File: config.mk
export PLATFORM = ihp-sg13g2
export DESIGN_NAME = flash_playback_ctrl_flat
export DESIGN_NICKNAME = d
export VERILOG_FILES = /design/src/rtl/flash_playback_ctrl_if.sv /design/src/rtl/flash_playback_ctrl.sv /design/src/flat_wrapper.sv
export SDC_FILE = /design/constraint.sdc
export NUM_CORES = 1
export LEC_CHECK = 0
export BUFFER_PORTS_ARGS = -buffer_cell sg13g2_buf_2
export CORE_MARGIN = 20
export CORE_UTILIZATION = 42
export CTS_BUF_LIST = sg13g2_buf_16
export DETAILED_ROUTE_END_ITERATION = 10
export PLACE_DENSITY = 0.63
export REMOVE_ABC_BUFFERS = 1
export SETUP_SLACK_MARGIN = 0.5
export SYNTH_ARGS = -nofsm -noshare
export SYNTH_HDL_FRONTEND = slang
export SYNTH_SLANG_ARGS = --single-unit
File: constraint.sdc
create_clock -name clk -period 3.5 [get_ports clk]
set_input_delay 0 -clock clk [delete_from_list [all_inputs] [get_ports clk]]
set_output_delay 0 -clock clk [all_outputs]
set_load 0.02 [all_outputs]
File: src/rtl/flash_playback_ctrl_if.sv
// Command and status bundle between the keyboard decoder, flash reader and playback controller.
// The master side issues commands and step requests; the slave side is the controller.
interface flash_playback_ctrl_if #(
    parameter int ADDR_W = 23,
    parameter int DIV_W  = 16
);
    logic              i_kb_play;
    logic              i_kb_pause;
    logic              i_kb_fwd;
    logic              i_kb_bwd;
    logic              i_kb_restart;
    logic              i_spd_up;
    logic              i_spd_down;
    logic              i_spd_reset;
    logic              i_address_inc;
    logic              i_address_dec;
    logic              i_address_rst;
    logic [ADDR_W-1:0] o_flash_address;
    logic              o_sample_tick;
    logic              o_playing;
    logic              o_direction;
    logic [DIV_W-1:0]  o_divisor;

    modport master (
        output i_kb_play, i_kb_pause, i_kb_fwd, i_kb_bwd, i_kb_restart,
        output i_spd_up, i_spd_down, i_spd_reset,
        output i_address_inc, i_address_dec, i_address_rst,
        input  o_flash_address, o_sample_tick, o_playing, o_direction, o_divisor
    );

    modport slave (
        input  i_kb_play, i_kb_pause, i_kb_fwd, i_kb_bwd, i_kb_restart,
        input  i_spd_up, i_spd_down, i_spd_reset,
        input  i_address_inc, i_address_dec, i_address_rst,
        output o_flash_address, o_sample_tick, o_playing, o_direction, o_divisor
    );
endinterface

File: src/rtl/flash_playback_ctrl.sv
// Flash audio playback sequencer: owns the flash word address, sample-rate tick, play state and speed.
// Define PLAYBACK_LOOP_EN to wrap the address at the image ends instead of stopping playback.
module flash_playback_ctrl #(
    parameter int                ADDR_W      = 23,
    parameter logic [ADDR_W-1:0] LAST_ADDR   = 23'h7FFFF,
    parameter int                DIV_W       = 16,
    parameter logic [DIV_W-1:0]  DIV_DEFAULT = 16'd1136,
    parameter logic [DIV_W-1:0]  DIV_STEP    = 16'd64,
    parameter logic [DIV_W-1:0]  DIV_MIN     = 16'd284,
    parameter logic [DIV_W-1:0]  DIV_MAX     = 16'd4544
) (
    input  logic                 clk,
    input  logic                 rst,
    flash_playback_ctrl_if.slave bus
);

    typedef enum logic [0:0] {
        ST_PAUSE = 1'b0,
        ST_PLAY  = 1'b1
    } state_e;

    localparam logic [ADDR_W-1:0] ADDR_ZERO    = {ADDR_W{1'b0}};
    localparam logic [ADDR_W-1:0] ADDR_ONE     = {{(ADDR_W-1){1'b0}}, 1'b1};
    localparam logic [DIV_W-1:0]  DIV_ZERO     = {DIV_W{1'b0}};
    localparam logic [DIV_W-1:0]  DIV_ONE      = {{(DIV_W-1){1'b0}}, 1'b1};
    localparam logic [DIV_W:0]    DIV_DN_LIMIT = {1'b0, DIV_MIN} + {1'b0, DIV_STEP};

    state_e             r_state;
    state_e             w_state_nxt;
    logic [ADDR_W-1:0]  r_addr;
    logic [ADDR_W-1:0]  w_addr_nxt;
    logic [ADDR_W-1:0]  w_start;
    logic               w_step;
    logic               w_toward_last;
    logic               w_hit_end;
    logic               r_dir;
    logic [DIV_W-1:0]   r_div;
    logic [DIV_W-1:0]   w_div_nxt;
    logic [DIV_W:0]     w_div_sum;
    logic [DIV_W-1:0]   r_count;
    logic               r_tick;

    // Play/pause state register
    always_ff @(posedge clk or negedge rst) begin
        if (!rst) begin
            r_state <= ST_PAUSE;
        end else begin
            r_state <= w_state_nxt;
        end
    end

    // Next state: pause and an unlooped end-of-image both override play
    always_comb begin
        w_state_nxt = r_state;
        case (r_state)
            ST_PAUSE: begin
                if (bus.i_kb_play && !bus.i_kb_pause && !w_hit_end) begin
                    w_state_nxt = ST_PLAY;
                end else begin
                    w_state_nxt = ST_PAUSE;
                end
            end
            ST_PLAY: begin
                if (bus.i_kb_pause || w_hit_end) begin
                    w_state_nxt = ST_PAUSE;
                end else begin
                    w_state_nxt = ST_PLAY;
                end
            end
            default: w_state_nxt = ST_PAUSE;
        endcase
    end

    // Next address: restart/reader reset, then a single step in or against the playback direction
    always_comb begin
        w_addr_nxt    = r_addr;
        w_hit_end     = 1'b0;
        w_start       = r_dir ? ADDR_ZERO : LAST_ADDR;
        w_step        = bus.i_address_inc ^ bus.i_address_dec;
        w_toward_last = (bus.i_address_inc & r_dir) | (bus.i_address_dec & ~r_dir);
        if (bus.i_kb_restart || bus.i_address_rst) begin
            w_addr_nxt = w_start;
        end else if (w_step && w_toward_last) begin
            if (r_addr == LAST_ADDR) begin
`ifdef PLAYBACK_LOOP_EN
                w_addr_nxt = ADDR_ZERO;
`else
                w_hit_end  = 1'b1;
`endif
            end else begin
                w_addr_nxt = r_addr + ADDR_ONE;
            end
        end else if (w_step) begin
            if (r_addr == ADDR_ZERO) begin
`ifdef PLAYBACK_LOOP_EN
                w_addr_nxt = LAST_ADDR;
`else
                w_hit_end  = 1'b1;
`endif
            end else begin
                w_addr_nxt = r_addr - ADDR_ONE;
            end
        end else begin
            w_addr_nxt = r_addr;
        end
    end

    // Address and direction registers
    always_ff @(posedge clk or negedge rst) begin
        if (!rst) begin
            r_addr <= ADDR_ZERO;
            r_dir  <= 1'b1;
        end else begin
            r_addr <= w_addr_nxt;
            if (bus.i_kb_fwd && !bus.i_kb_bwd) begin
                r_dir <= 1'b1;
            end else if (bus.i_kb_bwd && !bus.i_kb_fwd) begin
                r_dir <= 1'b0;
            end else begin
                r_dir <= r_dir;
            end
        end
    end

    // Next divisor: reset wins, opposing commands cancel, results saturate at the limits
    always_comb begin
        w_div_nxt = r_div;
        w_div_sum = {1'b0, r_div} + {1'b0, DIV_STEP};
        if (bus.i_spd_reset) begin
            w_div_nxt = DIV_DEFAULT;
        end else if (bus.i_spd_up && !bus.i_spd_down) begin
            if ({1'b0, r_div} >= DIV_DN_LIMIT) begin
                w_div_nxt = r_div - DIV_STEP;
            end else begin
                w_div_nxt = DIV_MIN;
            end
        end else if (bus.i_spd_down && !bus.i_spd_up) begin
            if (w_div_sum > {1'b0, DIV_MAX}) begin
                w_div_nxt = DIV_MAX;
            end else begin
                w_div_nxt = w_div_sum[DIV_W-1:0];
            end
        end else begin
            w_div_nxt = r_div;
        end
    end

    // Divisor register
    always_ff @(posedge clk or negedge rst) begin
        if (!rst) begin
            r_div <= DIV_DEFAULT;
        end else begin
            r_div <= w_div_nxt;
        end
    end

    // Sample divider: >= so a divisor shrunk below the running count still fires promptly
    always_ff @(posedge clk or negedge rst) begin
        if (!rst) begin
            r_count <= DIV_ZERO;
            r_tick  <= 1'b0;
        end else if (r_state == ST_PLAY) begin
            if (r_count >= (r_div - DIV_ONE)) begin
                r_count <= DIV_ZERO;
                r_tick  <= 1'b1;
            end else begin
                r_count <= r_count + DIV_ONE;
                r_tick  <= 1'b0;
            end
        end else begin
            r_count <= r_count;
            r_tick  <= 1'b0;
        end
    end

    assign bus.o_flash_address = r_addr;
    assign bus.o_sample_tick   = r_tick;
    assign bus.o_playing       = (r_state == ST_PLAY);
    assign bus.o_direction     = r_dir;
    assign bus.o_divisor       = r_div;

endmodule

File: src/flat_wrapper.sv
// flat-port wrapper written by rule: the top's interface ports become plain ports
module flash_playback_ctrl_flat 
#(
    parameter int                ADDR_W      = 23,
    parameter logic [ADDR_W-1:0] LAST_ADDR   = 23'h7FFFF,
    parameter int                DIV_W       = 16,
    parameter logic [DIV_W-1:0]  DIV_DEFAULT = 16'd1136,
    parameter logic [DIV_W-1:0]  DIV_STEP    = 16'd64,
    parameter logic [DIV_W-1:0]  DIV_MIN     = 16'd284,
    parameter logic [DIV_W-1:0]  DIV_MAX     = 16'd4544
)
  (clk, rst, bus_i_kb_play, bus_i_kb_pause, bus_i_kb_fwd, bus_i_kb_bwd, bus_i_kb_restart, bus_i_spd_up, bus_i_spd_down, bus_i_spd_reset, bus_i_address_inc, bus_i_address_dec, bus_i_address_rst, bus_o_flash_address, bus_o_sample_tick, bus_o_playing, bus_o_direction, bus_o_divisor);
  flash_playback_ctrl_if #(.ADDR_W(ADDR_W), .DIV_W(DIV_W)) bus_i ();
  input  logic clk;
  input  logic rst;
  input wire logic [$bits(bus_i.i_kb_play)-1:0] bus_i_kb_play;
  input wire logic [$bits(bus_i.i_kb_pause)-1:0] bus_i_kb_pause;
  input wire logic [$bits(bus_i.i_kb_fwd)-1:0] bus_i_kb_fwd;
  input wire logic [$bits(bus_i.i_kb_bwd)-1:0] bus_i_kb_bwd;
  input wire logic [$bits(bus_i.i_kb_restart)-1:0] bus_i_kb_restart;
  input wire logic [$bits(bus_i.i_spd_up)-1:0] bus_i_spd_up;
  input wire logic [$bits(bus_i.i_spd_down)-1:0] bus_i_spd_down;
  input wire logic [$bits(bus_i.i_spd_reset)-1:0] bus_i_spd_reset;
  input wire logic [$bits(bus_i.i_address_inc)-1:0] bus_i_address_inc;
  input wire logic [$bits(bus_i.i_address_dec)-1:0] bus_i_address_dec;
  input wire logic [$bits(bus_i.i_address_rst)-1:0] bus_i_address_rst;
  output wire logic [$bits(bus_i.o_flash_address)-1:0] bus_o_flash_address;
  output wire logic [$bits(bus_i.o_sample_tick)-1:0] bus_o_sample_tick;
  output wire logic [$bits(bus_i.o_playing)-1:0] bus_o_playing;
  output wire logic [$bits(bus_i.o_direction)-1:0] bus_o_direction;
  output wire logic [$bits(bus_i.o_divisor)-1:0] bus_o_divisor;
  assign bus_i.i_kb_play = bus_i_kb_play;
  assign bus_i.i_kb_pause = bus_i_kb_pause;
  assign bus_i.i_kb_fwd = bus_i_kb_fwd;
  assign bus_i.i_kb_bwd = bus_i_kb_bwd;
  assign bus_i.i_kb_restart = bus_i_kb_restart;
  assign bus_i.i_spd_up = bus_i_spd_up;
  assign bus_i.i_spd_down = bus_i_spd_down;
  assign bus_i.i_spd_reset = bus_i_spd_reset;
  assign bus_i.i_address_inc = bus_i_address_inc;
  assign bus_i.i_address_dec = bus_i_address_dec;
  assign bus_i.i_address_rst = bus_i_address_rst;
  assign bus_o_flash_address = bus_i.o_flash_address;
  assign bus_o_sample_tick = bus_i.o_sample_tick;
  assign bus_o_playing = bus_i.o_playing;
  assign bus_o_direction = bus_i.o_direction;
  assign bus_o_divisor = bus_i.o_divisor;
  flash_playback_ctrl #(.ADDR_W(ADDR_W), .LAST_ADDR(LAST_ADDR), .DIV_W(DIV_W), .DIV_DEFAULT(DIV_DEFAULT), .DIV_STEP(DIV_STEP), .DIV_MIN(DIV_MIN), .DIV_MAX(DIV_MAX)) u_core (.clk(clk), .rst(rst), .bus(bus_i));
endmodule
File: ihp-sg13g2_excerpts/config.mk
# Some lines of ihp-sg13g2/config.mk
# A value set with ?= is a default, which the design's own settings replace.
export DONT_USE_CELLS += \
sg13g2_lgcp_1 \
sg13g2_sighold \
sg13g2_slgcp_1 \
sg13g2_dfrbp_2
export CORE_MARGIN ?= 17.5
export PLACE_DENSITY ?= 0.65
export MIN_ROUTING_LAYER    ?= Metal2
export MAX_ROUTING_LAYER    ?= Metal5
File: ihp-sg13g2_excerpts/tech.lef
# Some lines of ihp-sg13g2/lef/sg13g2_tech.lef
LAYER Metal1
  TYPE ROUTING ;
  DIRECTION HORIZONTAL ;
  PITCH 0.42 ;
  WIDTH 0.16 ;
END Metal1
LAYER Metal2
  TYPE ROUTING ;
  DIRECTION VERTICAL ;
  PITCH 0.48 ;
  WIDTH 0.20 ;
END Metal2
LAYER Metal3
  TYPE ROUTING ;
  DIRECTION HORIZONTAL ;
  PITCH 0.42 ;
  WIDTH 0.20 ;
END Metal3
LAYER Metal4
  TYPE ROUTING ;
  DIRECTION VERTICAL ;
  PITCH 0.48 ;
  WIDTH 0.20 ;
END Metal4
LAYER Metal5
  TYPE ROUTING ;
  DIRECTION HORIZONTAL ;
  PITCH 0.42 ;
  WIDTH 0.20 ;
END Metal5
# Some lines of ihp-sg13g2/lef/sg13g2_stdcell.lef
SITE CoreSite
  CLASS CORE ;
  SIZE 0.48 BY 3.78 ;
END CoreSite
File: ihp-sg13g2_excerpts/setRC.tcl
# Some lines of ihp-sg13g2/setRC.tcl
# Resistance in kohm and capacitance in pF, per um of wire. Final timing uses extracted values instead.
set_layer_rc -layer Metal2 -resistance 2.53519E-03 -capacitance 1.69121E-04
set_layer_rc -layer Metal3 -resistance 1.54329E-03 -capacitance 1.82832E-04
set_layer_rc -layer Metal4 -resistance 6.31424E-04 -capacitance 1.66454E-04
set_layer_rc -layer Metal5 -resistance 6.84051E-04 -capacitance 8.57431E-05
set_wire_rc -signal -resistance 2.07259E-03 -capacitance 1.73072E-04
set_wire_rc -clock -resistance 2.48603E-03 -capacitance 1.44812E-04
File: ihp-sg13g2_excerpts/cells.lib
/* An excerpt, not the whole library; the values are those that the flow read. It holds, for a
   selection of cell families, the type with the most instances after synthesis of the first run. It
   also covers part of the worst setup path after synthesis of the first run. Delay tables are given
   for some arcs of that path, cut to the rows and columns near its slews and loads. Of an arc's
   conditions, only those that set its delay on the path are kept. Further tables are examples, with
   their first few index points only. Everything else is left out. */
/* ihp-sg13g2/lib/sg13g2_stdcell_typ_1p20V_25C.lib */
library (sg13g2_stdcell_typ_1p20V_25C) {
  delay_model : table_lookup;
  capacitive_load_unit (1,pf);
  leakage_power_unit : "1pW";
  time_unit : "1ns";
  voltage_unit : "1V";
  nom_temperature : 25;
  nom_voltage : 1.2;
  operating_conditions (sg13g2_stdcell_typ_1p20V_25C) {
    process : 1;
    temperature : 25;
    voltage : 1.2;
  }
  lu_table_template (TIMING_DELAY_7x7ds1) {
    variable_1 : input_net_transition;
    variable_2 : total_output_net_capacitance;
  }
  power_lut_template (passive_POWER_7x1ds1) {
    variable_1 : input_transition_time;
  }
  cell (sg13g2_a21oi_1) {
    area : 9.072;
    cell_leakage_power : 114.477;
    pin (Y) {
      direction : "output";
      function : "!((A1*A2)+B1)";
    }
    pin (A1) {
      direction : "input";
      capacitance : 0.00301392;
    }
    pin (A2) {
      direction : "input";
      capacitance : 0.00304949;
    }
    pin (B1) {
      direction : "input";
      capacitance : 0.00287829;
    }
  }
  cell (sg13g2_a221oi_1) {
    area : 14.5152;
    pin (Y) {
      direction : "output";
      function : "!((A1*A2)+(B1*B2)+C1)";
      timing () {
        related_pin : "B1";
        timing_sense : negative_unate;
        timing_type : combinational;
        when : "(A1 * !A2 * B2 * !C1)";
        cell_fall (TIMING_DELAY_7x7ds1) {
          index_1 ("0.0186, 0.0966");
          index_2 ("0.001, 0.0234, 0.039");
          values ( \
            "0.0456987, 0.140543, 0.204977", \
            "0.0772352, 0.182867, 0.247744" \
          );
        }
      }
    }
    pin (A1) {
      direction : "input";
      capacitance : 0.00296655;
    }
    pin (A2) {
      direction : "input";
      capacitance : 0.00300247;
    }
    pin (B1) {
      direction : "input";
      capacitance : 0.00292453;
    }
    pin (B2) {
      direction : "input";
      capacitance : 0.00302059;
    }
    pin (C1) {
      direction : "input";
      capacitance : 0.0028559;
    }
  }
  cell (sg13g2_buf_8) {
    area : 23.5872;
    pin (X) {
      direction : "output";
      function : "A";
      timing () {
        related_pin : "A";
        timing_sense : positive_unate;
        timing_type : combinational;
        cell_rise (TIMING_DELAY_7x7ds1) {
          index_1 ("0.0966, 0.174");
          index_2 ("0.001, 0.1872");
          values ( \
            "0.0936785, 0.167695", \
            "0.118276, 0.194256" \
          );
        }
      }
    }
    pin (A) {
      direction : "input";
      capacitance : 0.00856578;
    }
  }
  cell (sg13g2_dfrbpq_1) {
    area : 48.9888;
    cell_leakage_power : 510.516;
    pin (Q) {
      direction : "output";
      function : "IQ";
      timing () {
        related_pin : "CLK";
        timing_sense : non_unate;
        timing_type : rising_edge;
        cell_fall (TIMING_DELAY_7x7ds1) {
          index_1 ("0.0186, 0.0966, 0.174");
          index_2 ("0.0234, 0.039, 0.0648");
          values ( \
            "0.209118, 0.243731, 0.300859", \
            "0.246853, 0.281603, 0.338701", \
            "0.272107, 0.306819, 0.363899" \
          );
        }
      }
    }
    pin (CLK) {
      direction : "input";
      capacitance : 0.00276968;
      internal_power () {
        rise_power (passive_POWER_7x1ds1) {
          index_1 ("0.0186, 0.0966, 0.174");
          values ( \
            "0.0110468, 0.0106605, 0.0106869" \
          );
        }
      }
    }
    pin (D) {
      direction : "input";
      capacitance : 0.00141962;
    }
    pin (RESET_B) {
      direction : "input";
      capacitance : 0.00508666;
    }
    ff (IQ,IQN) {
      clear : "RESET_B'";
      clocked_on : "CLK";
      next_state : "D";
    }
  }
  cell (sg13g2_nor2_1) {
    area : 7.2576;
    cell_leakage_power : 82.9235;
    pin (Y) {
      direction : "output";
      function : "!(A+B)";
    }
    pin (A) {
      direction : "input";
      capacitance : 0.00304068;
    }
    pin (B) {
      direction : "input";
      capacitance : 0.00291906;
    }
  }
  cell (sg13g2_nor3_2) {
    area : 16.3296;
    pin (Y) {
      direction : "output";
      function : "!(A+B+C)";
      timing () {
        related_pin : "B";
        timing_sense : negative_unate;
        timing_type : combinational;
        cell_rise (TIMING_DELAY_7x7ds1) {
          index_1 ("0.0186, 0.0966");
          index_2 ("0.001, 0.0468, 0.078");
          values ( \
            "0.0646975, 0.269395, 0.406645", \
            "0.0892436, 0.298488, 0.43628" \
          );
        }
      }
    }
    pin (A) {
      direction : "input";
      capacitance : 0.00575969;
    }
    pin (B) {
      direction : "input";
      capacitance : 0.0057518;
    }
    pin (C) {
      direction : "input";
      capacitance : 0.00557185;
    }
  }
  cell (sg13g2_o21ai_1) {
    area : 9.072;
    cell_leakage_power : 126.64;
    pin (Y) {
      direction : "output";
      function : "!((A1+A2)*B1)";
    }
    pin (A1) {
      direction : "input";
      capacitance : 0.00337155;
    }
    pin (A2) {
      direction : "input";
      capacitance : 0.0033406;
    }
    pin (B1) {
      direction : "input";
      capacitance : 0.00320963;
    }
  }
  cell (sg13g2_xnor2_1) {
    area : 14.5152;
    cell_leakage_power : 194.767;
    pin (Y) {
      direction : "output";
      function : "!(A^B)";
    }
    pin (A) {
      direction : "input";
      capacitance : 0.00562179;
    }
    pin (B) {
      direction : "input";
      capacitance : 0.00508831;
    }
  }
  cell (sg13g2_xor2_1) {
    area : 14.5152;
    pin (X) {
      direction : "output";
      function : "(A^B)";
      timing () {
        related_pin : "B";
        timing_sense : non_unate;
        timing_type : combinational;
        cell_fall (TIMING_DELAY_7x7ds1) {
          index_1 ("0.0966, 0.174");
          index_2 ("0.001, 0.0234");
          values ( \
            "0.0684126, 0.17613", \
            "0.0867431, 0.213214" \
          );
        }
      }
    }
    pin (A) {
      direction : "input";
      capacitance : 0.00574527;
    }
    pin (B) {
      direction : "input";
      capacitance : 0.00513561;
    }
  }
}
After elaboration in Yosys (flattened, before gate mapping)
Index checks and enable logic that the tools add are counted. Widths: inputs -> output; s select.

Bits in registers: 58. Bits in latches: 0. RAM bits: 0. ROM bits: 0. Output and inout port bits: 42. Memories: 0.

Add/sub/neg operators: 6. $mul: 0. Divide/modulo/power cells: 0. Magnitude comparators: 3. Eq/ne operators: 3. Shifts and indexed selects: 0. Mux-type cells: 24. Bitwise operators: 6. Reduce and logical (&&, ||, !) cells: 20.

Operators with widths (count): $mux 23 (5); $mux 16 (6); $add 23x1->23 const B (1); $eq 23x19->1 const B (1); $logic_not 23->1 (1); $sub 23x1->23 const B (1); $mux 19 (1); $add 16x7->17 const B (1); $gt 17x13->1 const B (1); $add 16x1->16 const B (1); $ge 16x16->1 (1); $ge 16x9->1 const B (1); $sub 16x1->16 const B (1); $sub 16x7->16 const B (1); $mux 1 (11); $logic_and 1x1->1 (7); $logic_not 1->1 (6); $reduce_bool 3->1 (2); $ne 3x1->1 const B (1); $ne 3x2->1 const B (1); $reduce_and 3->1 (1); $and 1x1->1 (2); $logic_or 1x1->1 (2); $not 1->1 (2); 4 further kinds (4).

Longest topological paths before layout
Gate-level depths: netlist of the first run.

Depth after elaboration: 10. Mapped depth: 12. Mapped depth without buffers: 8.

Least setup slack after synthesis of the first run
No wires, ideal clock.

Path kind: register -> register. Start: register u_core.r_div[7] (netlist: u_core.bus.o_divisor[7]). End: register u_core.r_count[1]. Setup time: 0.119 ns. Arrival: 1.570 ns. Data required time: 3.381 ns. Path slack: 1.811 ns. Stages on the path, launching flop included: 13. Path buffers: 4. Period minus slack after synthesis: 1.689 ns. Cell sequence: dfrbpq_1 -> buf_4 -> nand2b_1 -> buf_2 -> nor4_1 -> xor2_1 -> a221oi_1 -> and3_1 -> a221oi_1 -> buf_4 -> nor3_2 -> buf_8 -> nor2_1.

Longest elaborated chain between the ends: 3.

Ends and longest elaborated chain: start, declared (line flash_playback_ctrl.sv:37) `logic [DIV_W-1:0] r_div;`; start signal, assigned (line flash_playback_ctrl.sv:153) `r_div <= w_div_nxt;`; $sub 16x1->16 (line flash_playback_ctrl.sv:163) `if (r_count >= (r_div - DIV_ONE)) begin`; $ge 16x16->1 (line flash_playback_ctrl.sv:163); $mux 16 (line flash_playback_ctrl.sv:163); end signal, assigned (line flash_playback_ctrl.sv:167) `r_count <= r_count + DIV_ONE;`; end signal, assigned (line flash_playback_ctrl.sv:171) `r_count <= r_count;`; end, declared (line flash_playback_ctrl.sv:40) `logic [DIV_W-1:0] r_count;`.

Every way passes these cells. A chain may end at the register's enable or synchronous reset.

Final worst setup path of the first run
Start: register u_core.r_div[6] (netlist: u_core.bus.o_divisor[6]). End: register u_core.r_count[15].

The elaborated chain is that of the path after synthesis.

The excerpt's cells in the synthesized netlist of the first run
Instances and area: nor2_1 (count 65, total area 471.7 um^2); a21oi_1 (count 60, total area 544.3 um^2); dfrbpq_1 (count 55, total area 2694.4 um^2); o21ai_1 (count 36, total area 326.6 um^2); xnor2_1 (count 34, total area 493.5 um^2); a221oi_1 (count 12, total area 174.2 um^2); xor2_1 (count 6, total area 87.1 um^2); buf_8 (count 3, total area 70.8 um^2); nor3_2 (count 3, total area 49.0 um^2); types not in the excerpt (26) (count 271, total area 2548.9 um^2); total (count 545, total area 7460.5 um^2).

Cell delays on the worst setup path before layout of the first run
No wires, ideal clock.

Path kind: register -> register. Launch clock arrival: 0.0000 ns.

Arc by arc: dfrbpq_1 (pins CLK to Q, transitions rise to fall, input slew 0.0000 ns, load 0.0236 pF, cell delay 0.2004 ns, arrival at the output 0.2004 ns); buf_4 (pins A to X, transitions fall to fall, input slew 0.0791 ns, load 0.0196 pF, cell delay 0.1046 ns, arrival at the output 0.3050 ns); nand2b_1 (pins A_N to Y, transitions fall to fall, input slew 0.0318 ns, load 0.0082 pF, cell delay 0.0991 ns, arrival at the output 0.4041 ns); buf_2 (pins A to X, transitions fall to fall, input slew 0.0626 ns, load 0.0300 pF, cell delay 0.1210 ns, arrival at the output 0.5250 ns); nor4_1 (pins C to Y, transitions fall to rise, input slew 0.0585 ns, load 0.0052 pF, cell delay 0.1603 ns, arrival at the output 0.6854 ns); xor2_1 (pins B to X, transitions rise to fall, input slew 0.1535 ns, load 0.0029 pF, cell delay 0.0924 ns, arrival at the output 0.7777 ns); a221oi_1 (pins B1 to Y, transitions fall to rise, input slew 0.0620 ns, load 0.0055 pF, cell delay 0.1509 ns, arrival at the output 0.9286 ns); and3_1 (pins B to X, transitions rise to rise, input slew 0.1384 ns, load 0.0029 pF, cell delay 0.1487 ns, arrival at the output 1.0773 ns); a221oi_1 (pins B1 to Y, transitions rise to fall, input slew 0.0340 ns, load 0.0036 pF, cell delay 0.0629 ns, arrival at the output 1.1402 ns); buf_4 (pins A to X, transitions fall to fall, input slew 0.0887 ns, load 0.0214 pF, cell delay 0.1104 ns, arrival at the output 1.2506 ns); nor3_2 (pins B to Y, transitions fall to rise, input slew 0.0333 ns, load 0.0212 pF, cell delay 0.1598 ns, arrival at the output 1.4104 ns); buf_8 (pins A to X, transitions rise to rise, input slew 0.1681 ns, load 0.0285 pF, cell delay 0.1276 ns, arrival at the output 1.5380 ns); nor2_1 (pins A to Y, transitions rise to fall, input slew 0.0345 ns, load 0.0014 pF, cell delay 0.0316 ns, arrival at the output 1.5696 ns).

Arrival: 1.5696 ns. Data required time: 3.3809 ns. Path slack: 1.8113 ns.

==> results.sh, run 1 <==
export IMPL_pwr_density_cell_nw_per_um2=237
export IMPL_ant_nets=0
export IMPL_ios=55
export IMPL_cp_endpoint="u_core.r_count[15]"
export IMPL_drv_fanout=0
export IMPL_synthTopCellsByCount="nor2_1 (65), a21oi_1 (60), dfrbpq_1 (55)"
export IMPL_syn_avg_cell_area_um2=13.7
export IMPL_clkSinkCount=55
export IMPL_worst_slew_pin_transition_ps=435
export IMPL_htree_num_levels=3
export IMPL_cts_tree="done"
export IMPL_synth_seq_cells=55
export IMPL_r2r_start="u_core.bus.o_divisor[6]"
export IMPL_portBuffers=52
export IMPL_area_delta_synth_final_pct=8.56
export IMPL_drc_errors=0
export IMPL_dp_cells=576
export IMPL_drive_above_1_share_pct=12.1
export IMPL_ir_drop_mv=5.92
export IMPL_r2r_end="u_core.r_count[15]"
export IMPL_crit_required_ps=3540
export IMPL_firstDrtPassIters=4
export IMPL_max_freq_mhz=447
export IMPL_numCtsBuffers=9
export IMPL_critical_path_arrival_ps=2280
export IMPL_synthCells=545
export IMPL_ys_types=35
export IMPL_synth_warnings=1
export IMPL_cts_root_buf="buf_16"
export IMPL_drv_slew=0
export IMPL_die_h_um=173
export IMPL_final_core_util_pct=47.4
export IMPL_max_cap_violations=0
export IMPL_grt_pass1_wl_um=23300
export IMPL_hold_violations=0
export IMPL_min_period_over_period_pct=63.9
export IMPL_tns_ps=0
export IMPL_startpoint="u_core.bus.o_divisor[6]"
export IMPL_die_width_um=173
export IMPL_setup_worst_path_class="register to register"
export IMPL_synth_area_um2=7460
export IMPL_die_area_um2=30000
export IMPL_finalSetupViolations=0
export IMPL_clock_latency_ps=160
export IMPL_synth_most_common_cell="nor2_1"
export IMPL_critical_path_endpoint_type="register"
export IMPL_leakagePower_nw=602
export IMPL_drt_wl_total_um=14400
export IMPL_fin_worst_skew_ps=3.09
export IMPL_clockBufferDepth=2
export IMPL_outcome="finished, final reports clean"
export IMPL_viasPerCell=6.54
export IMPL_fin_nets=602
export IMPL_finalWeightedCongestion=0.521
export IMPL_vias=3844
export IMPL_path_clk_slew_ps=20
export IMPL_grt_use_total_pct=6.43
export IMPL_synth_ff_type="dfrbpq_1"
export IMPL_grt_max_degree=9
export IMPL_grt_pass1_vias=3818
export IMPL_regToRegSetupSlack_ps=1260
export IMPL_start_kind="register"
export IMPL_overflow=0
export IMPL_reg2regPathDepth=10
export IMPL_n_antenna_cell=0
export IMPL_wire_per_inst_um=24.6
export IMPL_min_period_ps=2240
export IMPL_drtIter0Drc=247
export IMPL_layoutNonFillerInstCount=588
export IMPL_num_tap_cells=0
export IMPL_synth_top_area_share_pct=36.1
export IMPL_grt_antenna_before_repair=0
export IMPL_start_util_pct=43.7
export IMPL_slew_headroom_pct=82.7
export IMPL_rsz0062_at_grt="no"
export IMPL_crit_fanout=8
export IMPL_hold_class="primary input to register"
export IMPL_seq_area_frac_synth_pct=36.1
export IMPL_num_rows=34
export IMPL_core_um2=17100
export IMPL_dpl_hpwl_um=11400
export IMPL_synth_area_leader_cell="dfrbpq_1"
export IMPL_synth_area_leaders="dfrbpq_1 (36%), a21oi_1 (7.3%), xnor2_1 (6.6%)"
-- power breakdown --
group / internal (mW) / switching [mW]
clock network: 0.375 / 0.182
registers: 0.939 / 0.0699
logic: 0.142 / 0.211
-- per-layer routing --
layer / wire, um / track usage (%) / vias up
Metal1: - / - / 1987
Metal4: 506 / 0 / 0
Metal2: 7410 / 16.2 / 1776
Metal5: 0 / 0 / -
Metal3: 6520 / 10.2 / 81
-- logic make-up (layout without fill, tap and decap cells) --
group	after synthesis	count (layout)	share of synthesized area, %
AOI/OAI and AO/OA	123	123	16.3
xor gates and xnor gates	40	40	7.78
buffers and inverters	81	123	8.85
DFF	55	55	36.1
muxes	3	3	0.730
other	1	2	0.0973
and+or+nand+nor	242	242	30.1
-- stage by stage --
stage | power (mW) | hold slack [ps] | worst slack (ps) | instance area, um^2
after floorplan | 1.24 | 52.7 | 1550 | 6970
after global placement | 1.36 | 137 | 1340 | 7650
after detailed placement | 1.36 | 135 | 1270 | 7650
after CTS | 1.93 | 19.5 | 1270 | 8100
after global routing | 2.00 | 29.1 | 1060 | 8100
final | 1.92 | 30.0 | 1260 | 8100
-- critical path: stages, from the launching register on --
cell      delay [ps]
dfrbpq_1         240
nand2b_1         160
buf_1            170
nor4_2           290
nand2_2          130
a221oi_1         210
and3_1           170
a221oi_1         180
nor3_2           270
buf_1            210
nor2_1            70
-- state kept, by name, indices dropped and copies added (netlist names) --
signal	cells
u_core.bus.o_direction	1
u_core.bus.o_divisor	13
u_core.bus.o_flash_address	23
u_core.bus.o_playing	1
u_core.bus.o_sample_tick	1
u_core.r_count	16
-- worst min path at each step --
| stage | start | end | slack (ps) | cells past startpoint |
|---|---|---|---|---|
| floorplan | bus_i_spd_reset | u_core.bus.o_divisor[3] | 50 | 1 |
| global placement | bus_i_kb_pause | u_core.bus.o_playing | 140 | 2 |
| detailed placement | bus_i_kb_pause | u_core.bus.o_playing | 130 | 2 |
| CTS | bus_i_kb_bwd | u_core.bus.o_direction | 20 | 3 |
| global route | bus_i_spd_up | u_core.bus.o_divisor[3] | 30 | 3 |
| finish | bus_i_kb_bwd | u_core.bus.o_direction | 30 | 3 |
-- placed cells by master (no fill, tap or decap) --
cell type      instances
nor2_1                65
a21oi_1               60
dfrbpq_1              55
buf_2                 52
o21ai_1               36
xnor2_1               34
inv_1                 31
nand2_1               29
buf_1                 29
nor3_1                24
and2_1                22
nand3_1               19
nand2b_1              16
nor2b_1               14
a221oi_1              12
nand4_1               11
a22oi_1                9
buf_16                 9
and4_1                 7
nor4_1                 6
xor2_1                 6
a21o_1                 6
nand3b_1               5
and3_1                 5
nor4_2                 4
or3_1                  4
or4_1                  3
mux2_1                 3
nor3_2                 3
or2_1                  2
tielo                  2
dlygate4sd3_1          2
nor2b_2                1
nand2b_2               1
nand2_2                1
-- repair_timing --
| action | CTS | global route |
|---|---|---|
| setup buffers | 0 | 0 |
| endpoints found under the setup margin | 0 | 0 |
| hold buffers | 2 | 0 |
| hold endpoints to repair | 5 | 0 |
| resized for setup | 0 | 0 |
-- area by class of cell --
cell class / instances / area [um^2]
Fill cell: 1021 / 8990
Multi-Input combinational cell: 408 / 4100
Sequential cell: 55 / 2690
Timing Repair Buffer: 83 / 715
Clock buffer: 9 / 408
Inverter: 30 / 163
Tie cell: 2 / 14.5
Clock inverter: 1 / 5.44
(Power assumes the default switching activity.)
==> inputs of run 2 (changes only) <==
- PLACE_DENSITY: 0.63 -> 0.65
- clock period: 3.5 -> 1.8 ns (I/O delays scaled with it)
==> results.sh, run 2 (synthesis results as in run 1) <==
export IMPL_seq_area_um2=2720
export IMPL_ir_drop_mv=6.13
export IMPL_drc_errors=0
export IMPL_fin_nets=699
export IMPL_ant_nets=0
export IMPL_grt_pass1_wl_um=26300
export IMPL_max_cap_violations=0
export IMPL_p_total_mw=3.96
export IMPL_reg2regPathDepth=11
export IMPL_whs_ps=13.9
export IMPL_layout_commonest_cell="buf_1"
export IMPL_drv_fanout=0
export IMPL_viasPerCell=6.33
export IMPL_layout_common_cells="buf_1 (95), buf_2 (67), nor2_1 (52), a21oi_1 (45), dfrbpq_1 (42)"
export IMPL_fillerInstances=963
export IMPL_largest_reg_flops=23
export IMPL_regToRegSetupSlack_ps=160
export IMPL_cp_endpoint="u_core.r_count[11]"
export IMPL_postLayoutCellArea_um2=9350
export IMPL_critical_path_endpoint_type="register"
export IMPL_core_um2=17100
export IMPL_r2r_end="u_core.r_count[11]"
export IMPL_max_freq_mhz=610
export IMPL_setup_worst_path_class="register to register"
export IMPL_num_tap_cells=0
export IMPL_tns_ps=0
export IMPL_metal3_length_um=7140
export IMPL_clock_latency_ps=160
export IMPL_htree_num_levels=3
export IMPL_num_rows=34
export IMPL_grt_pass1_vias=4162
export IMPL_rsz0062_at_grt="yes"
export IMPL_numCtsBuffers=9
export IMPL_slew_headroom_pct=86.2
export IMPL_cts_root_buf="buf_16"
export IMPL_path_clk_slew_ps=20
export IMPL_min_period_ps=1640
export IMPL_metal4_length_um=758
export IMPL_critical_path_arrival_ps=1680
export IMPL_die_area_um2=30000
export IMPL_outcome="finished, final reports clean"
export IMPL_crit_fanout=8
export IMPL_die_h_um=173
export IMPL_area_delta_synth_final_pct=25.4
export IMPL_grt_max_degree=9
export IMPL_min_period_over_period_pct=91.1
export IMPL_drv_slew=0
export IMPL_multi_input_area_um2=4330
export IMPL_layoutNonFillerInstCount=685
export IMPL_dpl_hpwl_um=11800
export IMPL_drt_wl_total_um=16700
export IMPL_vias=4337
export IMPL_clockBufferDepth=2
export IMPL_dp_cells=602
export IMPL_grt_antenna_before_repair=0
export IMPL_place_ws_ps=12.9
export IMPL_final_core_util_pct=54.7
export IMPL_layout_setup_ws_ps=159
export IMPL_pwr_density_cell_nw_per_um2=424
export IMPL_wire_per_inst_um=24.3
export IMPL_finalWeightedCongestion=0.517
export IMPL_drt_metal2_wl_um=8760
export IMPL_start_kind="register"
export IMPL_fin_worst_skew_ps=2.91
export IMPL_hold_violations=0
export IMPL_hold_class="primary input to register"
export IMPL_worst_slew_pin_transition_ps=346
export IMPL_portBuffers=52
export IMPL_die_width_um=173
export IMPL_cts_tree="done"
export IMPL_start_util_pct=43.7
export IMPL_overflow=0
export IMPL_placed_area_um2=7880
export IMPL_r2r_start="u_core.bus.o_divisor[7]"
export IMPL_startpoint="u_core.bus.o_divisor[7]"
export IMPL_crit_required_ps=1840
export IMPL_firstDrtPassIters=7
export IMPL_clkSinkCount=55
export IMPL_finalSetupViolations=0
export IMPL_leakagePower_nw=542
export IMPL_ios=55
export IMPL_drtIter0Drc=363
export IMPL_drive_above_1_share_pct=23.8
export IMPL_grt_use_total_pct=7.26
export IMPL_n_antenna_cell=0
run 2: changes by cell type in the layout (fill, tap and decap cells not counted), moves of 15 or more:
cell and change:
buf_1 +66, a21oi_1 -15, a21oi_2 +15, buf_2 +15
run 2: repair_timing:
item | CTS | global route
pin swaps | 40 | 27
hold buffers | 2 | 0
gates resized for setup | 66 | 31
hold endpoints to repair | 3 | 0
setup endpoints to repair | 53 | 54
setup buffers | 43 | 28
run 2: layer usage:
layer	track usage [%]	vias to the layer above	part of all wire, %
Metal1	-	2186	-
Metal2	19.0	1987	53
Metal3	11.0	164	43
Metal4	0	0	4.6
Metal5	0	-	0
run 2: worst min-delay path by stage:
stage,cells past startpoint,start,slack [ps],to
CTS,3,bus_i_kb_play,3,u_core.bus.o_playing
global placement,2,bus_i_kb_pause,120,u_core.bus.o_playing
finish,3,bus_i_kb_play,10,u_core.bus.o_playing
floorplan,1,bus_i_spd_reset,50,u_core.bus.o_divisor[3]
global route,3,bus_i_kb_play,30,u_core.bus.o_playing
detailed placement,2,bus_i_kb_pause,120,u_core.bus.o_playing
run 2: area by class of cell:
cell class              count  share of cell area (%)
tie cells                   2                   0.155
repair buffers            180                    18.3
clock buffers               9                    4.36
inverters                  30                    1.77
clock inverters             1                  0.0582
flip-flops and latches     55                    29.1
multi-input cells         408                    46.3
run 2: critical path, cell delays in order, from the launching register on:
cell,delay [ps]
dfrbpq_1,180
nand2b_2,150
buf_2,120
nor3_2,80
buf_2,110
nand4_1,140
and2_1,120
or4_1,280
nor3_2,130
buf_8,110
buf_16,70
nor2_1,30
run 2: power breakdown:
| group | total (mW) | internal, mW | switching, mW |
|---|---|---|---|
| logic | 0.935 | 0.414 | 0.521 |
| clock network | 1.08 | 0.729 | 0.351 |
| registers | 1.95 | 1.84 | 0.111 |
| total | 3.96 | 2.98 | 0.983 |
==> inputs of run 3 (changes only) <==
- PLACE_DENSITY: 0.65 -> 0.63
- clock period: 1.8 -> 1.9 ns (I/O delays scaled with it)
==> results.sh, run 3 (synthesis results as in run 1) <==
export IMPL_die_width_um=173
export IMPL_drt_wl_total_um=17400
export IMPL_outcome="finished, final reports clean"
export IMPL_fin_worst_skew_ps=3.63
export IMPL_postLayoutCellArea_um2=9570
export IMPL_critical_path_arrival_ps=1660
export IMPL_max_cap_violations=0
export IMPL_vias=4456
export IMPL_metal3_length_um=7160
export IMPL_p_int_mw=2.83
export IMPL_fillerInstances=942
export IMPL_tns_ps=0
export IMPL_cp_slowest_cell="dfrbpq_2"
export IMPL_setup_worst_path_class="register to register"
export IMPL_cts_tree="done"
export IMPL_max_freq_mhz=615
export IMPL_grt_use_total_pct=7.30
export IMPL_startpoint="u_core.bus.o_divisor[7]"
export IMPL_grt_pass1_vias=4134
export IMPL_clock_latency_ps=160
export IMPL_power_frac_seq_pct=49.0
export IMPL_numCtsBuffers=9
export IMPL_drv_fanout=0
export IMPL_grt_pass1_wl_um=26200
export IMPL_min_period_over_period_pct=85.6
export IMPL_core_um2=17100
export IMPL_hp_start="bus_i_kb_play"
export IMPL_ios=55
export IMPL_r2r_start="u_core.bus.o_divisor[7]"
export IMPL_clkSinkCount=55
export IMPL_wire_per_inst_um=24.7
export IMPL_drive_above_1_share_pct=28.2
export IMPL_dpl_hpwl_um=11900
export IMPL_p_switching_mw=0.946
export IMPL_largest_reg_flops=23
export IMPL_crit_buf_inv=4
export IMPL_clkPwrFrac_pct=27.3
export IMPL_leakagePower_nw=532
export IMPL_overflow=0
export IMPL_crit_family="compound AO/OA/AOI/OAI gates"
export IMPL_seq_area_um2=2730
export IMPL_start_util_pct=43.7
export IMPL_final_core_util_pct=56.0
export IMPL_critical_path_endpoint_type="register"
export IMPL_drtIter0Drc=345
export IMPL_layout_commonest_cell="buf_1"
export IMPL_die_area_um2=30000
export IMPL_ir_drop_mv=6.70
export IMPL_hold_violations=0
export IMPL_slew_headroom_pct=79.2
export IMPL_combPwrFrac_pct=23.8
export IMPL_area_delta_synth_final_pct=28.2
export IMPL_metal4_length_um=777
export IMPL_num_tap_cells=0
export IMPL_pwr_density_cell_nw_per_um2=395
export IMPL_multi_input_area_um2=4430
export IMPL_p_total_mw=3.78
export IMPL_num_rows=34
export IMPL_die_h_um=173
export IMPL_portBuffers=52
export IMPL_grt_antenna_before_repair=0
export IMPL_layout_common_cells="buf_1 (104), buf_2 (79), a21oi_1 (42), nor2_1 (40)"
export IMPL_path_clk_slew_ps=20
export IMPL_path_cells="nand2b_2 > nor4_2 > buf_2 > buf_2 > a21o_1 > a221oi_1 > a21o_1 > a221oi_1 > buf_2 > buf_1 > o21ai_1 > o21ai_1"
export IMPL_min_period_ps=1630
export IMPL_hold_class="primary input to register"
export IMPL_grt_max_degree=9
export IMPL_clockBufferDepth=2
export IMPL_viasPerCell=6.34
export IMPL_start_kind="register"
export IMPL_switching_share_pct=25.0
export IMPL_n_antenna_cell=0
export IMPL_firstDrtPassIters=5
export IMPL_finalSetupViolations=0
export IMPL_drt_metal2_wl_um=9410
export IMPL_crit_required_ps=1930
export IMPL_critical_path_max_stage_delay_ps=180
export IMPL_worst_slew_pin_transition_ps=522
export IMPL_drv_slew=0
export IMPL_cts_root_buf="buf_16"
export IMPL_drc_errors=0
export IMPL_htree_num_levels=3
export IMPL_placed_area_um2=7790
export IMPL_path_common_cell="buf_2"
export IMPL_crit_fanout=5
export IMPL_ant_nets=0
export IMPL_rsz0062_at_grt="yes"
export IMPL_fin_nets=717
export IMPL_finalWeightedCongestion=0.518
## run 3: changes by cell type in the layout (fill, tap and decap cells not counted), sizes merged
cell,previous run,this run
buf,187,205
## run 3: what timing repair did
| action | in CTS | in global routing |
|---|---|---|
| setup buffers | 67 | 29 |
| pin swaps | 61 | 32 |
| setup endpoints to repair | 52 | 53 |
| hold endpoints to repair | 2 | 0 |
| hold buffers | 2 | 0 |
| resized for setup | 89 | 41 |
## run 3: worst min-delay path, cell delays in order
cell and delay [ps]:
buf_2 60, inv_1 30, a221oi_1 60
## run 3: routing by layer
layer   GRT usage, %  part of all wire, %
Metal2          19.7                   54
Metal3          10.6                   41
Metal4             0                  4.5
Metal5             0                 0.15
## run 3: worst paths after layout
check / endpoint / slack [ps] / depth (start not counted)
worst max-delay path: u_core.r_count[5] / 270 / 12
max in group asynchronous: u_core.bus.o_divisor[7] / 1300 / 3
worst min register to register: u_core.r_count[0] / 320 / 1
worst max register to register: u_core.r_count[5] / 270 / 12
worst min-delay path: u_core.bus.o_playing / 20 / 3
min in group asynchronous: u_core.bus.o_flash_address[11] / 100 / 1
## run 3: layout make-up
| class | count | share of cell area (%) |
|---|---|---|
| multi-input combinational | 408 | 46.3 |
| sequential | 55 | 28.5 |
| timing repair buffer | 198 | 19.0 |
| clock buffer | 9 | 4.27 |
| inverter | 30 | 1.71 |
| tie | 2 | 0.152 |
| clock inverter | 1 | 0.0569 |
## run 3: power by group through the flow
stage          combinational, mW  sequential, mW  clock [mW]
2_1_floorplan              0.377            1.90           0
3_3_place_gp               0.676            1.85           0
3_5_place_dp               0.682            1.86           0
4_1_cts                    0.811            1.85        1.05
5_1_grt                    0.976            1.87        1.08
6_report                   0.898            1.85        1.03
## run 3: per-stage QoR
| stage | hold slack (ps) | worst slack, ps | instances |
|---|---|---|---|
| floorplan | 52.7 | -50.0 | 495 |
| global placement | 129 | 140 | 595 |
| detailed placement | 130 | 69.2 | 595 |
| CTS | 8.12 | 291 | 674 |
| global route | 21.9 | 173 | 703 |
| finish | 19.6 | 273 | 703 |
